The PDK used here is IHP SG13G2 with a modified .lib file: the timing, capacitance and power values were changed, while the .lef, .gds and wire RC files are unchanged. All results below are for the modified .lib, and differ from what the original PDK gives.

==> config.mk <==
export PLATFORM = ihp-sg13g2
export DESIGN_NAME = tft_init_sequencer
export DESIGN_NICKNAME = d
export VERILOG_FILES = /design/src/rtl/tft_init_sequencer.sv
export SDC_FILE = /design/constraint.sdc
export NUM_CORES = 1
export LEC_CHECK = 0
export BUFFER_PORTS_ARGS = -buffer_cell sg13g2_buf_2
export CORE_ASPECT_RATIO = 2
export CORE_MARGIN = 25
export CORE_UTILIZATION = 32
export CTS_CLUSTER_SIZE = 5
export DETAILED_ROUTE_END_ITERATION = 12
export HOLD_SLACK_MARGIN = 0.1
export LIB_FILES = /design/modified/sg13g2_stdcell_typ_1p20V_25C.lib
export PLACE_DENSITY = 0.58
export SYNTH_ARGS = -nofsm -noshare
export SYNTH_HDL_FRONTEND = slang
export SYNTH_SLANG_ARGS = --single-unit
export TNS_END_PERCENT = 30
==> constraint.sdc <==
create_clock -name spiClk -period 2.5 [get_ports spiClk]
set_input_delay 0.5 -clock spiClk [delete_from_list [all_inputs] [get_ports spiClk]]
set_output_delay 0.5 -clock spiClk [all_outputs]
set_load 0.05 [all_outputs]
==> src/rtl/tft_init_sequencer.sv <==
// rtl/tft_init_sequencer.sv - TFT panel reset/init sequencer and RGB565 frame streamer
// Sole writer of the 9-bit {dc, byte} serializer word and its one-cycle load strobe.
module tft_init_sequencer #(
   parameter int RESET_CYCLES = 1000,
   parameter int DELAY_UNIT   = 1000
) (
   input  logic        spiClk,
   input  logic        resetN,
   output logic        tft_rst_n,
   output logic [8:0]  spi_data,
   output logic        spi_dataAvailable,
   input  logic        spi_idle,
   input  logic        frame_start,
   input  logic [15:0] pix_data,
   input  logic        pix_valid,
   input  logic        pix_last,
   output logic        pix_ready,
   output logic        init_done,
   output logic        busy
);

   localparam int DELAY_MAX = 255 * DELAY_UNIT;
   localparam int COUNT_MAX = (DELAY_MAX > RESET_CYCLES) ? DELAY_MAX : RESET_CYCLES;
   localparam int CW        = $clog2(COUNT_MAX + 1);

   localparam logic [CW-1:0] RST_LAST = CW'(RESET_CYCLES - 1);
   localparam logic [CW-1:0] UNIT     = CW'(DELAY_UNIT);

   localparam logic [3:0] S_HW_RST    = 4'd0;
   localparam logic [3:0] S_RST_WAIT  = 4'd1;
   localparam logic [3:0] S_FETCH     = 4'd2;
   localparam logic [3:0] S_SEND      = 4'd3;
   localparam logic [3:0] S_WAIT_BUSY = 4'd4;
   localparam logic [3:0] S_WAIT_DONE = 4'd5;
   localparam logic [3:0] S_DELAY     = 4'd6;
   localparam logic [3:0] S_READY     = 4'd7;
   localparam logic [3:0] S_PIX_WAIT  = 4'd8;

   localparam logic [1:0] OP_DELAY = 2'b10;
   localparam logic [1:0] OP_END   = 2'b11;

   // Frame steps: which word of the frame just finished on the wire.
   localparam logic [1:0] STEP_CMD = 2'd0;
   localparam logic [1:0] STEP_HI  = 2'd1;

   logic [3:0]    state;
   logic [CW-1:0] cnt;
   logic [3:0]    idx;
   logic [8:0]    word;
   logic          in_frame;
   logic [1:0]    step;
   logic [7:0]    pix_lo;
   logic          last;
   logic [9:0]    entry;

   function automatic logic [9:0] table_entry(input logic [3:0] i);
      case (i)
         4'd0:    table_entry = {2'b00, 8'h01};
         4'd1:    table_entry = {2'b10, 8'd150};
         4'd2:    table_entry = {2'b00, 8'h11};
         4'd3:    table_entry = {2'b10, 8'd120};
         4'd4:    table_entry = {2'b00, 8'h3A};
         4'd5:    table_entry = {2'b01, 8'h55};
         4'd6:    table_entry = {2'b00, 8'h36};
         4'd7:    table_entry = {2'b01, 8'h48};
         4'd8:    table_entry = {2'b00, 8'h29};
         default: table_entry = {2'b11, 8'h00};
      endcase
   endfunction

   always_comb begin
      entry = table_entry(idx);
   end

   always_ff @(posedge spiClk) begin
      if (!resetN) begin
         state     <= S_HW_RST;
         cnt       <= '0;
         idx       <= '0;
         word      <= '0;
         in_frame  <= 1'b0;
         step      <= STEP_CMD;
         pix_lo    <= '0;
         last      <= 1'b0;
         init_done <= 1'b0;
      end else begin
         case (state)
            S_HW_RST: begin
               if (cnt == RST_LAST) begin
                  cnt   <= '0;
                  state <= S_RST_WAIT;
               end else begin
                  cnt <= cnt + 1'b1;
               end
            end
            S_RST_WAIT: begin
               if (cnt == RST_LAST) begin
                  cnt   <= '0;
                  state <= S_FETCH;
               end else begin
                  cnt <= cnt + 1'b1;
               end
            end
            S_FETCH: begin
               case (entry[9:8])
                  OP_DELAY: begin
                     cnt   <= CW'(entry[7:0]) * UNIT;
                     state <= S_DELAY;
                  end
                  OP_END: begin
                     init_done <= 1'b1;
                     state     <= S_READY;
                  end
                  default: begin
                     // op[0] doubles as dc: 00 = command, 01 = data.
                     word     <= {entry[8], entry[7:0]};
                     in_frame <= 1'b0;
                     state    <= S_SEND;
                  end
               endcase
            end
            S_SEND: begin
               if (spi_idle) state <= S_WAIT_BUSY;
            end
            S_WAIT_BUSY: begin
               if (!spi_idle) state <= S_WAIT_DONE;
            end
            S_WAIT_DONE: begin
               if (spi_idle) begin
                  if (!in_frame) begin
                     idx   <= idx + 1'b1;
                     state <= S_FETCH;
                  end else if (step == STEP_CMD) begin
                     state <= S_PIX_WAIT;
                  end else if (step == STEP_HI) begin
                     word  <= {1'b1, pix_lo};
                     step  <= 2'd2;
                     state <= S_SEND;
                  end else begin
                     state <= last ? S_READY : S_PIX_WAIT;
                  end
               end
            end
            S_DELAY: begin
               if (cnt == '0) begin
                  idx   <= idx + 1'b1;
                  state <= S_FETCH;
               end else begin
                  cnt <= cnt - 1'b1;
               end
            end
            S_READY: begin
               if (frame_start) begin
                  word     <= 9'h02C;
                  in_frame <= 1'b1;
                  step     <= STEP_CMD;
                  state    <= S_SEND;
               end
            end
            S_PIX_WAIT: begin
               if (pix_valid) begin
                  word   <= {1'b1, pix_data[15:8]};
                  pix_lo <= pix_data[7:0];
                  last   <= pix_last;
                  step   <= STEP_HI;
                  state  <= S_SEND;
               end
            end
            default: state <= S_HW_RST;
         endcase
      end
   end

   // Strobe is gated by idle directly so it can never fire into a busy serializer.
   assign spi_dataAvailable = (state == S_SEND) && spi_idle;
   assign spi_data          = word;
   assign tft_rst_n         = (state != S_HW_RST);
   assign pix_ready         = (state == S_PIX_WAIT);
   assign busy              = (state != S_READY);

endmodule

==> ihp-sg13g2_excerpts/config.mk <==
# Excerpt of ihp-sg13g2/config.mk
# A value set with ?= is a default, which the design's own settings replace.
export DONT_USE_CELLS += \
sg13g2_lgcp_1 \
sg13g2_sighold \
sg13g2_slgcp_1 \
sg13g2_dfrbp_2
export IO_PLACER_V ?= Metal2
export IO_PLACER_H ?= Metal3
export MIN_ROUTING_LAYER    ?= Metal2
export MAX_ROUTING_LAYER    ?= Metal5
==> ihp-sg13g2_excerpts/tech.lef <==
# Excerpt of ihp-sg13g2/lef/sg13g2_tech.lef
LAYER Metal1
  TYPE ROUTING ;
  DIRECTION HORIZONTAL ;
  PITCH 0.42 ;
  WIDTH 0.16 ;
END Metal1
LAYER Metal2
  TYPE ROUTING ;
  DIRECTION VERTICAL ;
  PITCH 0.48 ;
  WIDTH 0.20 ;
END Metal2
LAYER Metal3
  TYPE ROUTING ;
  DIRECTION HORIZONTAL ;
  PITCH 0.42 ;
  WIDTH 0.20 ;
END Metal3
LAYER Metal4
  TYPE ROUTING ;
  DIRECTION VERTICAL ;
  PITCH 0.48 ;
  WIDTH 0.20 ;
END Metal4
LAYER Metal5
  TYPE ROUTING ;
  DIRECTION HORIZONTAL ;
  PITCH 0.42 ;
  WIDTH 0.20 ;
END Metal5
# Excerpt of ihp-sg13g2/lef/sg13g2_stdcell.lef
SITE CoreSite
  CLASS CORE ;
  SIZE 0.48 BY 3.78 ;
END CoreSite
==> ihp-sg13g2_excerpts/setRC.tcl <==
# Excerpt of ihp-sg13g2/setRC.tcl
# kohm/um and pF/um, for estimates until the routed wires are extracted.
set_layer_rc -layer Metal2 -resistance 2.53519E-03 -capacitance 1.69121E-04
set_layer_rc -layer Metal3 -resistance 1.54329E-03 -capacitance 1.82832E-04
set_layer_rc -layer Metal4 -resistance 6.31424E-04 -capacitance 1.66454E-04
set_layer_rc -layer Metal5 -resistance 6.84051E-04 -capacitance 8.57431E-05
set_wire_rc -signal -resistance 2.07259E-03 -capacitance 1.73072E-04
set_wire_rc -clock -resistance 2.48603E-03 -capacitance 1.44812E-04
==> ihp-sg13g2_excerpts/modified/cells.lib <==
/* modified .lib (not the original values) */
/* Excerpt of the modified library that the flow read. Cells: for some kinds of gate, the type with
   the most total area after synthesis of run 1. It also covers part of the worst setup path after
   layout of run 1. Delay tables are given for some arcs of that path, cut to the rows and columns
   near its slews and loads. Where several tables fit an arc's edges, the slowest sets its delay;
   tables that set no delay on this path are left out. Further tables are examples, with their first
   few index points only. Everything else is left out. */
/* /design/modified/sg13g2_stdcell_typ_1p20V_25C.lib (modified) */
library (sg13g2_stdcell_typ_1p20V_25C) {
  delay_model : table_lookup;
  capacitive_load_unit (1,pf);
  leakage_power_unit : "1pW";
  time_unit : "1ns";
  voltage_unit : "1V";
  nom_voltage : 1.2;
  power_lut_template (POWER_7x7ds1) {
    variable_1 : input_transition_time;
    variable_2 : total_output_net_capacitance;
  }
  lu_table_template (TIMING_DELAY_7x7ds1) {
    variable_1 : input_net_transition;
    variable_2 : total_output_net_capacitance;
  }
  power_lut_template (passive_POWER_7x1ds1) {
    variable_1 : input_transition_time;
  }
  cell (sg13g2_a21oi_1) {
    area : 9.072;
    cell_leakage_power : 119.056;
    pin (Y) {
      direction : "output";
      function : "!((A1*A2)+B1)";
      timing () {
        related_pin : "A1";
        timing_sense : negative_unate;
        timing_type : combinational;
        cell_rise (TIMING_DELAY_7x7ds1) {
          index_1 ("0.0186, 0.0966, 0.174");
          index_2 ("0.001, 0.0234");
          values ( \
            "0.0455029, 0.173342", \
            "0.0704684, 0.204827", \
            "0.0841345, 0.231298" \
          );
        }
      }
    }
    pin (A1) {
      direction : "input";
      capacitance : 0.00385782;
    }
    pin (A2) {
      direction : "input";
      capacitance : 0.00390335;
    }
    pin (B1) {
      direction : "input";
      capacitance : 0.00368421;
    }
  }
  cell (sg13g2_and2_1) {
    area : 9.072;
    cell_leakage_power : 130.73;
    pin (X) {
      direction : "output";
      function : "(A*B)";
    }
    pin (A) {
      direction : "input";
      capacitance : 0.00233916;
    }
    pin (B) {
      direction : "input";
      capacitance : 0.00233323;
    }
  }
  cell (sg13g2_and4_1) {
    area : 14.5152;
    pin (X) {
      direction : "output";
      function : "(A*B*C*D)";
      timing () {
        related_pin : "A";
        timing_sense : positive_unate;
        timing_type : combinational;
        cell_fall (TIMING_DELAY_7x7ds1) {
          index_1 ("0.0186, 0.0966, 0.174");
          index_2 ("0.001, 0.0234, 0.039");
          values ( \
            "0.0959534, 0.182006, 0.23461", \
            "0.149918, 0.237932, 0.29077", \
            "0.18425, 0.27511, 0.328276" \
          );
        }
      }
    }
    pin (A) {
      direction : "input";
      capacitance : 0.00218019;
    }
    pin (B) {
      direction : "input";
      capacitance : 0.00229613;
    }
    pin (C) {
      direction : "input";
      capacitance : 0.00229189;
    }
    pin (D) {
      direction : "input";
      capacitance : 0.00229922;
    }
  }
  cell (sg13g2_buf_1) {
    area : 7.2576;
    cell_leakage_power : 93.7694;
    pin (X) {
      direction : "output";
      function : "A";
    }
    pin (A) {
      direction : "input";
      capacitance : 0.00194652;
    }
  }
  cell (sg13g2_buf_2) {
    area : 9.072;
    pin (X) {
      direction : "output";
      function : "A";
      timing () {
        related_pin : "A";
        timing_sense : positive_unate;
        timing_type : combinational;
        cell_rise (TIMING_DELAY_7x7ds1) {
          index_1 ("0.0966, 0.174");
          index_2 ("0.001, 0.0468, 0.078");
          values ( \
            "0.121561, 0.21414, 0.270972", \
            "0.153053, 0.247558, 0.304477" \
          );
        }
      }
    }
    pin (A) {
      direction : "input";
      capacitance : 0.00225256;
    }
  }
  cell (sg13g2_dfrbpq_1) {
    area : 48.9888;
    cell_leakage_power : 745.353;
    pin (Q) {
      direction : "output";
      function : "IQ";
    }
    pin (CLK) {
      direction : "input";
      capacitance : 0.00249271;
      internal_power () {
        rise_power (passive_POWER_7x1ds1) {
          index_1 ("0.0186, 0.0966, 0.174");
          values ( \
            "0.0111573, 0.0107671, 0.0107938" \
          );
        }
      }
    }
    pin (D) {
      direction : "input";
      capacitance : 0.00127766;
    }
    pin (RESET_B) {
      direction : "input";
      capacitance : 0.00457799;
    }
    ff (IQ,IQN) {
      clear : "RESET_B'";
      clocked_on : "CLK";
      next_state : "D";
    }
  }
  cell (sg13g2_dfrbpq_2) {
    area : 50.8032;
    pin (Q) {
      direction : "output";
      function : "IQ";
      timing () {
        related_pin : "CLK";
        timing_sense : non_unate;
        timing_type : rising_edge;
        cell_rise (TIMING_DELAY_7x7ds1) {
          index_1 ("0.0186, 0.0966");
          index_2 ("0.001, 0.0468");
          values ( \
            "0.175853, 0.251207", \
            "0.215279, 0.290624" \
          );
        }
      }
    }
    pin (CLK) {
      direction : "input";
      capacitance : 0.00250115;
    }
    pin (D) {
      direction : "input";
      capacitance : 0.00128095;
    }
    pin (RESET_B) {
      direction : "input";
      capacitance : 0.00461765;
    }
    ff (IQ,IQN) {
      clear : "RESET_B'";
      clocked_on : "CLK";
      next_state : "D";
    }
  }
  cell (sg13g2_inv_1) {
    area : 5.4432;
    cell_leakage_power : 68.6735;
    pin (Y) {
      direction : "output";
      function : "!(A)";
      timing () {
        related_pin : "A";
        timing_sense : negative_unate;
        timing_type : combinational;
        cell_fall (TIMING_DELAY_7x7ds1) {
          index_1 ("0.0186, 0.0966");
          index_2 ("0.001, 0.0234");
          values ( \
            "0.0192873, 0.0699838", \
            "0.0384937, 0.114314" \
          );
        }
      }
    }
    pin (A) {
      direction : "input";
      capacitance : 0.00272408;
    }
  }
  cell (sg13g2_mux2_1) {
    area : 18.144;
    cell_leakage_power : 261.119;
    pin (X) {
      direction : "output";
      function : "(!S*A0)+(S*A1)";
      timing () {
        related_pin : "A0";
        timing_sense : positive_unate;
        timing_type : combinational;
        cell_rise (TIMING_DELAY_7x7ds1) {
          index_1 ("0.0186, 0.0966");
          index_2 ("0.001, 0.0234");
          values ( \
            "0.0909821, 0.172309", \
            "0.13188, 0.213591" \
          );
        }
      }
    }
    pin (A0) {
      direction : "input";
      capacitance : 0.00266933;
    }
    pin (A1) {
      direction : "input";
      capacitance : 0.00276923;
    }
    pin (S) {
      direction : "input";
      capacitance : 0.0048483;
    }
  }
  cell (sg13g2_nand2_1) {
    area : 7.2576;
    cell_leakage_power : 99.1196;
    pin (Y) {
      direction : "output";
      function : "!(A*B)";
    }
    pin (A) {
      direction : "input";
      capacitance : 0.00328996;
    }
    pin (B) {
      direction : "input";
      capacitance : 0.00339506;
    }
  }
  cell (sg13g2_nand4_1) {
    area : 10.8864;
    pin (Y) {
      direction : "output";
      function : "!(A*B*C*D)";
      timing () {
        related_pin : "C";
        timing_sense : negative_unate;
        timing_type : combinational;
        cell_fall (TIMING_DELAY_7x7ds1) {
          index_1 ("0.0966, 0.174");
          index_2 ("0.001, 0.0234, 0.039");
          values ( \
            "0.12476, 0.341651, 0.487931", \
            "0.146088, 0.372672, 0.519778" \
          );
        }
      }
    }
    pin (A) {
      direction : "input";
      capacitance : 0.00327297;
    }
    pin (B) {
      direction : "input";
      capacitance : 0.00343179;
    }
    pin (C) {
      direction : "input";
      capacitance : 0.00345314;
    }
    pin (D) {
      direction : "input";
      capacitance : 0.00341925;
    }
  }
  cell (sg13g2_nor2_1) {
    area : 7.2576;
    cell_leakage_power : 93.7036;
    pin (Y) {
      direction : "output";
      function : "!(A+B)";
      internal_power () {
        related_pin : "B";
        rise_power (POWER_7x7ds1) {
          index_1 ("0.0186, 0.0966, 0.174");
          index_2 ("0.001, 0.0234, 0.039");
          values ( \
            "0.0015888, 0.00188597, 0.00188775", \
            "0.00152947, 0.00170581, 0.00173107", \
            "0.00163907, 0.00169008, 0.00170362" \
          );
        }
      }
    }
    pin (A) {
      direction : "input";
      capacitance : 0.00352719;
    }
    pin (B) {
      direction : "input";
      capacitance : 0.00338611;
    }
  }
  cell (sg13g2_nor4_2) {
    area : 21.7728;
    pin (Y) {
      direction : "output";
      function : "!(A+B+C+D)";
      timing () {
        related_pin : "B";
        timing_sense : negative_unate;
        timing_type : combinational;
        cell_rise (TIMING_DELAY_7x7ds1) {
          index_1 ("0.0186, 0.0966, 0.174");
          index_2 ("0.001, 0.0468");
          values ( \
            "0.102146, 0.365961", \
            "0.126501, 0.391592", \
            "0.142353, 0.411976" \
          );
        }
      }
    }
    pin (A) {
      direction : "input";
      capacitance : 0.0066803;
    }
    pin (B) {
      direction : "input";
      capacitance : 0.00663191;
    }
    pin (C) {
      direction : "input";
      capacitance : 0.00657959;
    }
    pin (D) {
      direction : "input";
      capacitance : 0.00641941;
    }
  }
  cell (sg13g2_o21ai_1) {
    area : 9.072;
    cell_leakage_power : 195.026;
    pin (Y) {
      direction : "output";
      function : "!((A1+A2)*B1)";
      timing () {
        related_pin : "A1";
        timing_sense : negative_unate;
        timing_type : combinational;
        cell_rise (TIMING_DELAY_7x7ds1) {
          index_1 ("0.174, 0.3294, 0.6408");
          index_2 ("0.001, 0.0234");
          values ( \
            "0.111606, 0.27809", \
            "0.137376, 0.327831", \
            "0.173521, 0.410652" \
          );
        }
      }
      internal_power () {
        related_pin : "B1";
        rise_power (POWER_7x7ds1) {
          index_1 ("0.0186, 0.0966");
          index_2 ("0.001, 0.0234, 0.039");
          values ( \
            "0.00207137, 0.00269951, 0.00269018", \
            "0.00188378, 0.00241082, 0.00245849" \
          );
        }
      }
    }
    pin (A1) {
      direction : "input";
      capacitance : 0.00414701;
    }
    pin (A2) {
      direction : "input";
      capacitance : 0.00410894;
    }
    pin (B1) {
      direction : "input";
      capacitance : 0.00394784;
    }
  }
  cell (sg13g2_or2_1) {
    area : 9.072;
    cell_leakage_power : 173.491;
    pin (X) {
      direction : "output";
      function : "(A+B)";
      timing () {
        related_pin : "B";
        timing_sense : positive_unate;
        timing_type : combinational;
        cell_fall (TIMING_DELAY_7x7ds1) {
          index_1 ("0.0186, 0.0966, 0.174");
          index_2 ("0.001, 0.0234");
          values ( \
            "0.10494, 0.18397", \
            "0.143932, 0.224018", \
            "0.171587, 0.253521" \
          );
        }
      }
    }
    pin (A) {
      direction : "input";
      capacitance : 0.00325875;
    }
    pin (B) {
      direction : "input";
      capacitance : 0.0030322;
    }
  }
  cell (sg13g2_tiehi) {
    area : 7.2576;
    cell_leakage_power : 45.8722;
    pin (L_HI) {
      direction : "output";
      function : "1";
    }
  }
  cell (sg13g2_xnor2_1) {
    area : 14.5152;
    cell_leakage_power : 163.604;
    pin (Y) {
      direction : "output";
      function : "!(A^B)";
      timing () {
        related_pin : "A";
        timing_sense : positive_unate;
        timing_type : combinational;
        when : "B";
        cell_fall (TIMING_DELAY_7x7ds1) {
          index_1 ("0.0966, 0.174");
          index_2 ("0.001, 0.0234, 0.039");
          values ( \
            "0.151562, 0.289245, 0.38073", \
            "0.184847, 0.323209, 0.414595" \
          );
        }
      }
    }
    pin (A) {
      direction : "input";
      capacitance : 0.00522826;
    }
    pin (B) {
      direction : "input";
      capacitance : 0.00473213;
    }
  }
}
(results with the modified .lib)
**Word level (Yosys, flattened, before mapping)**

Memories as Yosys holds them, arrays and structs flattened. A register that Yosys moved wholly into a read port is not among the register bits.
Cells that the tools add are included.
W data, S select, Z words.

- Input port bits: 22
- Bits in registers: 48
- Memories kept: 1
- ROM bits: 160

- Reduce and logical (&&, ||, !) cells: 20
- Mux-type cells: 42
- Add/subtract/negate cells: 3
- Equal/unequal tests: 28
- Multiply operators: 1

Memory list:

| memory | words | width | rd ports | clocked after memory_dff | wr ports | line | source |
|---|---|---|---|---|---|---|---|
| (no name shown) | 16 | 10 | 1 | 1 | 0 | 57 | `case (i)` |

Operators with widths:

| cell | number |
|---|---|
| $mux W4 | 17 |
| $mux W9 | 7 |
| $mux W18 | 3 |
| $pmux W18 S3 | 1 |
| $pmux W4 S9 | 1 |
| $pmux W9 S4 | 1 |
| $ne A2 B2 Y1 const B | 15 |
| $add A18 B1 Y18 const B | 1 |
| $eq A18 B10 Y1 const B | 1 |
| $logic_not A18 Y1 | 1 |
| $sub A18 B1 Y18 const B | 1 |
| $eq A4 B3 Y1 const B | 4 |
| $reduce_and A8 Y1 | 2 |
| $mul A8 B7 Y15 const B | 1 |
| $mux W2 | 6 |
| $eq A4 B2 Y1 const B | 2 |
| $pmux W4 S2 | 1 |
| $reduce_bool A4 Y1 | 2 |
| $reduce_and A7 Y1 | 1 |
| $pmux W2 S3 | 1 |
| $pmux W3 S2 | 1 |
| $reduce_and A3 Y1 | 2 |
| $reduce_bool A3 Y1 | 2 |
| $add A4 B1 Y4 const B | 1 |
| other kinds (14) | 19 |

**Depth between registers and ports, before layout**

Gate-level depths: netlist of run 1.

- Depth in word-level cells: 6
- Depth in mapped cells: 15
- Gate-level depth less buffers: 12

**Least setup slack after synthesis of run 1**

Ideal clock, no wire load.

- Kind: register to register
- Start: register, netlist name entry[2]
- End: register cnt[14]
- Data required time: 2.360 ns
- Data arrival time: 2.413 ns
- Library setup time: 0.140 ns
- Buffers on the path: 1
- Cell stages (with the launch flop): 13
- Setup slack: -0.054 ns
- Path through: dfrbpq_1 > buf_16 > nand2b_2 > o21ai_1 > xnor2_1 > xnor2_1 > xor2_1 > xnor2_1 > o21ai_1 > nand4_1 > or2_1 > and4_1 > nor4_2

- Word-level cells in the longest chain between the ends: 3

RTL lines:

| item | line | source |
|---|---|---|
| $mul A8 B7 Y15 | 107 | `cnt <= CW'(entry[7:0]) * UNIT;` |
| $mux W18 | 105 | `case (entry[9:8])` |
| $pmux W18 S3 | 87 | `case (state)` |
| to (signal assigned) | 93 | `cnt <= cnt + 1'b1;` |
| to (signal assigned) | 101 | `cnt <= cnt + 1'b1;` |
| to (signal assigned) | 107 |  |
| to (decl) | 47 | `logic [CW-1:0] cnt;` |

Every way passes these cells. The select of a mux whose other input is x is not followed.
A chain may end at the register's enable or synchronous reset.

**Worst setup path after layout of run 1**

- Start: register, netlist name entry[0]
- End: register cnt[14]

- Word-level cells in the longest chain between the ends: 3

RTL lines:

| item | line |
|---|---|
| $mul A8 B7 Y15 | 107 |
| $mux W18 | 105 |
| $pmux W18 S3 | 87 |

Every way passes these cells. The select of a mux whose other input is x is not followed.

**Cells and area after synthesis of run 1, for the excerpt's cell types**

Cells by type:

| cell | number | area of all instances (um^2) |
|---|---|---|
| dfrbpq_1 | 58 | 2841.4 |
| o21ai_1 | 87 | 789.3 |
| nor2_1 | 89 | 645.9 |
| a21oi_1 | 59 | 535.2 |
| buf_1 | 64 | 464.5 |
| nand2_1 | 64 | 464.5 |
| xnor2_1 | 27 | 391.9 |
| mux2_1 | 16 | 290.3 |
| and2_1 | 29 | 263.1 |
| inv_1 | 26 | 141.5 |
| nand4_1 | 12 | 130.6 |
| buf_2 | 11 | 99.8 |
| or2_1 | 10 | 90.7 |
| and4_1 | 5 | 72.6 |
| nor4_2 | 1 | 21.8 |
| tiehi | 1 | 7.3 |
| other types (20) | 206 | 2504.5 |
| all cells | 765 | 9754.9 |

**Cell delays on the worst setup path of the routed design of run 1**

Extracted parasitics: loads include the wires, and delays are computed at the effective capacitance, not at the whole load.

- Kind: register to register
- Launch clock arrival: 0.3696 ns

Arcs:

| cell | arc | edge in and out | wire delay to the input (ns) | input slew (ns) | fanout | load capacitance (pF) | arc delay (ns) | arrival at the output (ns) |
|---|---|---|---|---|---|---|---|---|
| dfrbpq_2 | CLK->Q | rise->rise | 0.0000 | 0.0361 | 8 | 0.0432 | 0.2534 | 0.6230 |
| buf_2 | A->X | rise->rise | 0.0006 | 0.1024 | 6 | 0.0300 | 0.1823 | 0.8059 |
| buf_1 | A->X | rise->rise | 0.0004 | 0.0932 | 3 | 0.0129 | 0.1516 | 0.9579 |
| inv_1 | A->Y | rise->fall | 0.0001 | 0.0805 | 1 | 0.0075 | 0.0551 | 1.0131 |
| a21oi_1 | A1->Y | fall->rise | 0.0001 | 0.0385 | 1 | 0.0075 | 0.0896 | 1.1028 |
| a21o_1 | A2->X | rise->rise | 0.0001 | 0.0958 | 1 | 0.0051 | 0.1265 | 1.2295 |
| o21ai_1 | B1->Y | rise->fall | 0.0000 | 0.0374 | 2 | 0.0122 | 0.0834 | 1.3129 |
| xor2_1 | B->X | fall->fall | 0.0002 | 0.0879 | 2 | 0.0092 | 0.1868 | 1.4998 |
| xnor2_1 | A->Y | fall->fall | 0.0001 | 0.1297 | 5 | 0.0233 | 0.3029 | 1.8028 |
| o21ai_1 | A1->Y | fall->rise | 0.0003 | 0.2251 | 2 | 0.0096 | 0.1871 | 1.9901 |
| nand4_1 | C->Y | rise->fall | 0.0001 | 0.1399 | 1 | 0.0046 | 0.1719 | 2.1621 |
| buf_2 | A->X | fall->fall | 0.0001 | 0.1224 | 3 | 0.0180 | 0.1673 | 2.3294 |
| or2_1 | B->X | fall->fall | 0.0004 | 0.0547 | 1 | 0.0028 | 0.1294 | 2.4592 |
| and4_1 | A->X | fall->fall | 0.0000 | 0.0345 | 1 | 0.0074 | 0.1315 | 2.5907 |
| nor4_2 | B->Y | fall->rise | 0.0001 | 0.0556 | 1 | 0.0020 | 0.1192 | 2.7100 |

- Data arrival time: 2.7100 ns
- Data required time: 2.7303 ns
- Setup slack: 0.0203 ns

(results with the modified .lib)
==> results of run 1 <==
[critical path: stages (launching register included)]
cell and delay [ps]:
dfrbpq_2 250, buf_2 180, buf_1 150, inv_1 60, a21oi_1 90, a21o_1 130
o21ai_1 80, xor2_1 190, xnor2_1 300, o21ai_1 190, nand4_1 170, buf_2 170
or2_1 130, and4_1 130, nor4_2 120
[what timing repair did]
item / 4_1_cts / 5_1_grt
setup buffers: 1 / 11
hold endpoints to repair: 0 / 0
hold buffers: 0 / 0
pin swaps: 1 / 32
cloned: 0 / 0
endpoints found under the setup margin: 8 / 18
resized for setup: 9 / 52
[per-layer routing]
layer,share of wire,up-vias,GRT usage
Metal1,-,3129,-
Metal2,0.59,2780,0.191
Metal3,0.32,250,0.0712
Metal4,0.085,2,0.00757
Metal5,0.00012,-,0
[power breakdown]
group          switching [mW]  internal [mW]  total (mW)
Combinational            1.30          0.701        2.00
Sequential              0.104           1.52        1.62
Clock                   0.352          0.719        1.07
[cell type report]
type                    instances  area (um2)
fillers                      2007       17400
multi-input cells             598        6120
flip-flops and latches         58        2850
repair buffers                239        2010
clock buffers                  17         749
tie cells                      58         421
inverters                      26         143
clock inverters                 6        32.7
[worst paths after layout]
path / slack, ps / start / end / cells past startpoint
min reg2reg: 310 / init_done / init_done / 2
min: 310 / init_done / init_done / 2
max reg2reg: 20 / entry[0] / cnt[14] / 14
max: 20 / entry[0] / cnt[14] / 14
[synth_stat cells]
master,instances,area share
mux2_1,16,0.030
nor2_1,89,0.066
mux4_1,5,0.020
and4_1,5,0.0074
tiehi,1,0.00074
nand3_1,29,0.027
o21ai_1,87,0.081
nor4_1,10,0.011
a221oi_1,16,0.024
or2_1,10,0.0093
nand2_2,1,0.0011
and2_1,29,0.027
and3_1,6,0.0078
xnor2_1,27,0.040
a21o_1,21,0.027
a22oi_1,31,0.034
nor4_2,1,0.0022
nand2b_1,16,0.015
or3_1,2,0.0026
dfrbpq_1,58,0.29
buf_4,4,0.0060
nand2_1,64,0.048
buf_8,1,0.0024
nand3b_1,4,0.0052
a21oi_1,59,0.055
buf_1,64,0.048
or4_1,3,0.0045
nor3_1,23,0.021
buf_2,11,0.010
nor3_2,1,0.0017
buf_16,2,0.0093
inv_1,26,0.015
nand4_1,12,0.013
nor2b_1,17,0.016
xor2_1,12,0.018
nand2b_2,2,0.0030
[per-stage QoR]
step | hold slack, ps | util
after CTS | 307 | 0.403
after global placement | 299 | 0.376
after detailed placement | 295 | 0.376
after global routing | 346 | 0.415
after floorplan | 299 | -
final | 308 | 0.415
[state kept, by name, summed over array words and instances, names as in the netlist]
name       cells
cnt           18
entry         10
spi_data       9
pix_lo         8
idx            4
state          4
step           2
in_frame       1
init_done      1
last           1
[kinds of logic after synthesis]
logic type | after synthesis
buf+inv | 108
xor+xnor | 39
flops | 58
mux | 21
other cells | 1
simple gates | 324
compound gates | 214
==> metrics.txt, run 1 <==
pre-CTS setup slack -96.4 ps; CTS tree done; largest family of logic cells by synthesized area simple AND/OR/NAND/NOR gates; largest net degree at the start of global routing 17; final net count 1,020; RSZ-0062 raised after global routing true; Finished Layout Cells approximately 1,000; post-synthesis simple-gate area fraction 0.289; XOR/XNOR share of the synthesized area 0.0580; post-synthesis compound-gate area fraction 0.221; Slew HR 0.786; overall die width 173 um; commonest cells after routing, fill and taps aside buf_1, o21ai_1, nor2_1; Worst-Margin Slew 535 ps; multiplexer share of the synthesized area 0.0493; first-pass GRT wire length 37,700 um; Worst Path Required 2730 ps; vias in the first global route between 5,000 and 6,000; PortBufs 35; Crit. End Element flop; status complete, but fails checks; maximum root-to-sink buffer count 2; Pwr Density 381 nW/um2; Wirelength per Cell ~25 um; Metal3 routed WL roughly 8000 um; Initial Util 0.328; minimum clock period after layout 2480 ps; GRT overflow 0; # rows 64; Synth Area per Inst 12.8 um2; Vias 6,161; Core ar. approximately 30,000 um2; die height roughly 300 um; Setup TNS 0 ps; CTS HTree Levels 4; drt via density 6.15; Fmax 403 MHz; Leakage Power roughly 940 nW; share of cells above drive strength 1 0.123; worst skew pair latency 370 ps; Worst Path Arrival 2710 ps; period utilization 0.992; Clk pin slew, worst setup/hold paths 40 ps; Total GRT Usage 0.0637; pins over their slew limit 0; Mapped Area 9760 um2; Remaining DRCs 0; Yosys reg bits 58; GP Congestion 0.509; final instance area around 12,000 um2; antenna violations before repair 0; Ant. Diodes 0; Post-Syn Instances between 700 and 800; final setup margin a little over 20 ps; clk_skew 5.70 ps; Seq/Total Area, Yosys 0.291; P&R area growth vs syn 26.4%; Placed Area 11,200 um2; library cells used by synthesis 36; max-fanout violation count 1; Detail Placement HPWL 20,400 um; placed insts between 900 and 1,000; maxcap violations 0; CP Launch Type flop; Hold WC Path Type flop to flop; Root Buffer buf_8; peak supply drop 0.00928 V; DRT Pass-1 Iters 5; yosys warns 1; Metal4 wire length 2120 um; drt initial violations around 470; Routed Metal2 length roughly 15,000 um; final hold violations 0; # setup viols final 0; critical path type flop to flop; Max FO, Critical Path 8; post-route ant nets 0; total power between 4 and 5 mW; I/O pin count 36; CTS Buf Count 17; # clock sinks 58; Die Area 51,500 um2; final wirelength 25,000 um; tapcell count 0; most common cell after layout, fill and taps aside buf_1; violated checks max-fanout violations
No activity file was read; power rests on OpenSTA's default activity.
==> run 2, diff against run 1 <==
- BUFFER_PORTS_ARGS: -buffer_cell sg13g2_buf_2 -> -buffer_cell sg13g2_buf_1
(results with the modified .lib)
==> run 2 against run 1 <==
  * Worst setup slack about the same
  * Total power about the same
  * Register-to-register slack barely moved
  * The flow still finishes with violations (max-fanout violations)
  * Die area unchanged
  * Highest routed layer is now Metal4
  * First-iteration DRC count is 4.9% lower
  * Largest cell class unchanged
==> metrics.txt, run 2 (same netlist as run 1, synthesis figures left out) <==
status complete, but fails checks; violated checks max-fanout violations; Hold WC Path Type flop to flop; worst r2r src entry[4]; CTS Hold Bufs 0; most common cell after layout, fill and taps aside buf_1; antenna violations before repair 0; minimum clock period after layout 2480 ps; vias in the first global route 5,720; Clk pin slew, worst setup/hold paths 40 ps; Largest register FFs 18; tapcell count 0; cell repeated most along the worst path buf_2; period utilization 0.992; pins over their slew limit 0; CTS Buf Count 17; area of the multi-input gates 6090 um2; Worst-Margin Slew 581 ps; peak supply drop 0.00687 V; Critical Path Start entry[4]; CTS HTree Levels 4; Core ar. 29,700 um2; # rows 64; Initial Util 0.328; Ant. Diodes 0; Remaining DRCs 0; overall die width between 150 and 200 um; slowest CP cell dfrbpq_2; Max FO, Critical Path 5; DRT Pass-1 Iters 4; clk_skew 9.87 ps; final net count 1,061; maximum root-to-sink buffer count 2; P&R area growth vs syn 27.6%; # clock sinks 58; Pwr Density 377 nW/um2; pre-CTS setup slack -99.0 ps; drt via density 6.02; Leakage Power 937 nW; maxcap violations 0; final wirelength about 25,000 um; Worst Path Required 2730 ps; Fmax 403 MHz; Slew HR 0.768; CP max stage delay 230 ps; final hold violations 0; Util after Layout 0.419; RSZ-0062 raised after global routing true; post-route ant nets 0; # setup viols final 0; largest register by flop count cnt; storage element area 2850 um2; first-pass GRT wire length 37,600 um; Vias 6,279; Metal4 wire length 1760 um; commonest cells after routing, fill and taps aside buf_1, nor2_1, o21ai_1; Root Buffer buf_8; Fill cells between 1,500 and 2,000; CP Launch Type flop; GP Congestion around 0.5; worst hold start init_done; Wirelength per Cell 23.5 um; Routed Metal2 length between 10,000 and 15,000 um; Worst Path Arrival 2710 ps; worst skew pair latency 370 ps; Detail Placement HPWL ~20,000 um; Die Area 51,500 um2; PortBufs 35; I/O pin count 36; CTS tree done; Total GRT Usage 0.0632; max-fanout violation count 1; critical path type flop to flop; drt initial violations ~450; critical path, cell by cell buf_8 -> xor2_1 -> buf_2 -> a21oi_1 -> buf_2 -> or4_1 -> o21ai_1 -> buf_1 -> or2_1 -> o21ai_1 -> nand2_1 -> nand4_1 -> buf_2 -> or2_1 -> and4_1 -> nor4_2; Metal3 routed WL 8020 um; GRT overflow 0; Crit. End Element flop; final setup margin 20.1 ps; share of cells above drive strength 1 0.0738; die height 297 um; largest net degree at the start of global routing 17
## run 2: cell count changes in the layout (fill, tap and decap cells not counted), moves of 3 or more
cell / before / now
a21oi_2: 5 / 2
buf_1: 164 / 239
buf_2: 63 / 36
buf_4: 4 / 1
buf_8: 9 / 5
a21oi_1: 54 / 57
## run 2: worst max-delay path, delay by kind of cell (launching register included)
family | cells | cell delay, ps
flip-flops | 1 | 230
XOR/XNOR | 1 | 220
buffers and inverters | 5 | 740
AND/OR/NAND/NOR | 7 | 930
AO/OA/AOI/OAI | 3 | 210
## run 2: through the flow
step / hold slack [ps] / cell area, um2 / setup TNS, ps / cells / power, mW
3_5_place_dp: 299 / 11300 / -336 / 987 / 3.58
2_1_floorplan: 299 / 10200 / -99.2 / 822 / 3.05
6_report: 303 / 12500 / 0 / 1043 / 4.69
3_3_place_gp: 290 / 11300 / -199 / 987 / 3.58
5_1_grt: 346 / 12500 / -867 / 1043 / 4.99
4_1_cts: 309 / 12100 / -13.1 / 1017 / 4.66
## run 2: path summary, 6_finish.rpt
path / end / slack (ps) / cells past startpoint
setup / recovery: cnt[14] / 20 / 16
hold / removal: init_done / 300 / 2
setup reg to reg: cnt[14] / 20 / 16
hold reg to reg: init_done / 300 / 2
## run 2: cell type report
class | instances | share of cell area
repair buffers | 280 | 0.174
inverters | 26 | 0.0114
clock buffers | 17 | 0.0602
multi-input cells | 598 | 0.489
clock inverters | 6 | 0.00262
tie cells | 58 | 0.0338
flip-flops and latches | 58 | 0.229
## run 2: power by group
group / internal (mW) / switching (mW) / total [mW]
registers: 1.52 / 0.0922 / 1.61
logic: 0.708 / 1.31 / 2.02
clock network: 0.719 / 0.339 / 1.06
total: 2.94 / 1.74 / 4.69
## run 2: what timing repair did
action,4_1_cts,5_1_grt
setup buffers,7,26
endpoints found under the setup margin,7,29
pin swaps,4,30
gates resized for setup,6,31
## run 2: per-layer routing
layer   share of wire  track usage
Metal2           0.60        0.191
Metal3           0.33       0.0727
Metal4          0.072      0.00289
Metal5              0            0
==> run 3, diff against run 2 <==
- CORE_ASPECT_RATIO: 2 -> unset
- CORE_UTILIZATION: 32 -> 30
- PLACE_DENSITY: 0.58 -> 0.55
(results with the modified .lib)
==> run 3 against run 2 <==
  * The run still ends with max-fanout violations unresolved
  * Total power is 2.0% lower
  * Sequential cell count stayed put
  * Clock skew decreased by 3.5 ps
  * Fmax increased by 2.3%
  * Cell area down 3.9%
  * Via count shrank 9.5%
  * Worst setup slack better by 55 ps
  * Sequential share of layout area grew 0.92 points
  * Cell count down 6.5%
  * Non-clock buffer count decreased by 68
==> metrics.txt, run 3 (same netlist as run 1, synthesis figures left out) <==
Routed Metal2 length 11,300 um; Fill cells roughly 2,200; commonest cells after routing, fill and taps aside buf_1, nor2_1, o21ai_1; Util after Layout 0.375; CP max stage delay 290 ps; Comb power frac 0.416; drt initial violations 266; Vias 5,681; NetSw about 1.7 mW; worst skew pair latency 380 ps; Metal3 routed WL 10,600 um; Worst-Margin Slew 552 ps; switching share of power 0.365; Pwr Density 384 nW/um2; antenna violations before repair 0; GRT overflow 0; tapcell count 0; uppermost layer routed Metal4; final wirelength 22,200 um; critical path type flop to flop; maximum root-to-sink buffer count 2; # rows 47; Remaining DRCs 0; vias in the first global route 5,842; Slew HR 0.780; Crit. End Element flop; # clock sinks 58; final hold violations 0; RSZ-0062 raised after global routing true; status complete, but fails checks; Total GRT Usage 0.0572; maxcap violations 0; critical path, cell by cell nor2b_1 -> o21ai_1 -> xnor2_1 -> xnor2_1 -> xor2_1 -> xnor2_1 -> buf_2 -> o21ai_1 -> nand4_1 -> xnor2_1 -> a221oi_1 -> nor3_2; Setup TNS 0 ps; Worst Hold Path EP init_done; slowest CP cell xor2_1; Max FO, Critical Path 6; most common cell after layout, fill and taps aside buf_1; final net count 993; share of cells above drive strength 1 0.0779; Worst Path Arrival 2670 ps; Hold WC Path Type flop to flop; worst reg2reg endpoint cnt[12]; Worst R2R Setup Slack 80 ps; die height 230 um; worst hold start init_done; largest register by flop count cnt; total power 4.59 mW; Fmax 412 MHz; Core ar. 31,900 um2; Ant. Diodes 0; CP Launch Type flop; drt via density 5.83; minimum clock period after layout 2420 ps; Wirelength per Cell approximately 23 um; Metal4 wire length 328 um; period utilization 0.970; Die Area 53,100 um2; first-pass GRT wire length 35,300 um; pins over their slew limit 0; area of the multi-input gates 6100 um2; Largest register FFs 18; violated checks max-fanout violations; worst r2r src entry[2]; storage element area between 2000 and 3000 um2; Initial Util 0.306; max-fanout violation count 1; Detail Placement HPWL 18,000 um; Root Buffer buf_8; Clk pin slew, worst setup/hold paths 40 ps; largest net degree at the start of global routing 17; CTS HTree Levels 4; GP Congestion 0.513; overall die width 230 um; # setup viols final 0; P&R area growth vs syn 22.7%; Worst Path Required 2750 ps; clk_skew 6.32 ps; Hold Crit Depth 2; post-route ant nets 0; CTS Buf Count 17; R2R depth 12; DRT Pass-1 Iters 4; CTS tree done; I/O pin count 36; P_int roughly 2.9 mW; clock share of power 0.230; cell repeated most along the worst path xnor2_1; Leakage Power 1060 nW; PortBufs 35; Seq pwr share 0.354; peak supply drop between 0.009 and 0.01 V
## run 3: changes by cell type in the layout (fill, tap and decap cells not counted), sizes merged
cell / change
buf: -68
## run 3: area by class of cell
type / instances / share of cell area
multi-input cells: 598 / 0.509
repair buffers: 212 / 0.140
inverters: 26 / 0.0118
clock inverters: 6 / 0.00273
flip-flops and latches: 58 / 0.238
clock buffers: 17 / 0.0626
tie cells: 58 / 0.0352
## run 3: worst max-delay path: cells and delay by family, from the launching register on
family	cells	cell delay [ps]
flops	1	220
buf+inv	1	150
compound gates	3	440
xor+xnor	5	1090
simple gates	3	390
## run 3: metal layers
metal | track usage | vias to the layer above
Metal1 | - | 3064
Metal2 | 0.131 | 2546
Metal3 | 0.100 | 71
Metal4 | 0.000334 | 0
Metal5 | 0 | -
## run 3: power groups by stage
stage               combinational (mW)  clock [mW]  sequential [mW]
finish                            1.91        1.06             1.63
global route                      2.12        1.13             1.65
CTS                               1.89        1.09             1.62
detailed placement                1.87           0             1.64
global placement                  1.87           0             1.63
floorplan                         1.41           0             1.65
## run 3: stage by stage
step                hold slack [ps]  setup slack, ps  instances  area (um2)
floorplan                       299            -53.8        822       10200
global placement                308            -62.2        937       10900
detailed placement              315            -90.0        937       10900
CTS                             325             3.14        964       11700
global route                    351            -91.2        975       12000
finish                          310             75.4        975       12000
## run 3: what timing repair did
| item | in CTS | in global routing |
|---|---|---|
| gates resized for setup | 7 | 37 |
| hold buffers | 0 | 0 |
| endpoints found under the setup margin | 6 | 13 |
| pin swaps | 3 | 29 |
| setup buffers | 4 | 11 |
## run 3: how the worst max path moves through the flow
stage | start | slack [ps] | to
floorplan | entry[2] | -50 | cnt[14]
global placement | entry[2] | -60 | cnt[16]
detailed placement | entry[2] | -90 | cnt[16]
CTS | entry[2] | 3 | cnt[14]
global route | entry[2] | -90 | cnt[12]
finish | entry[2] | 80 | cnt[12]
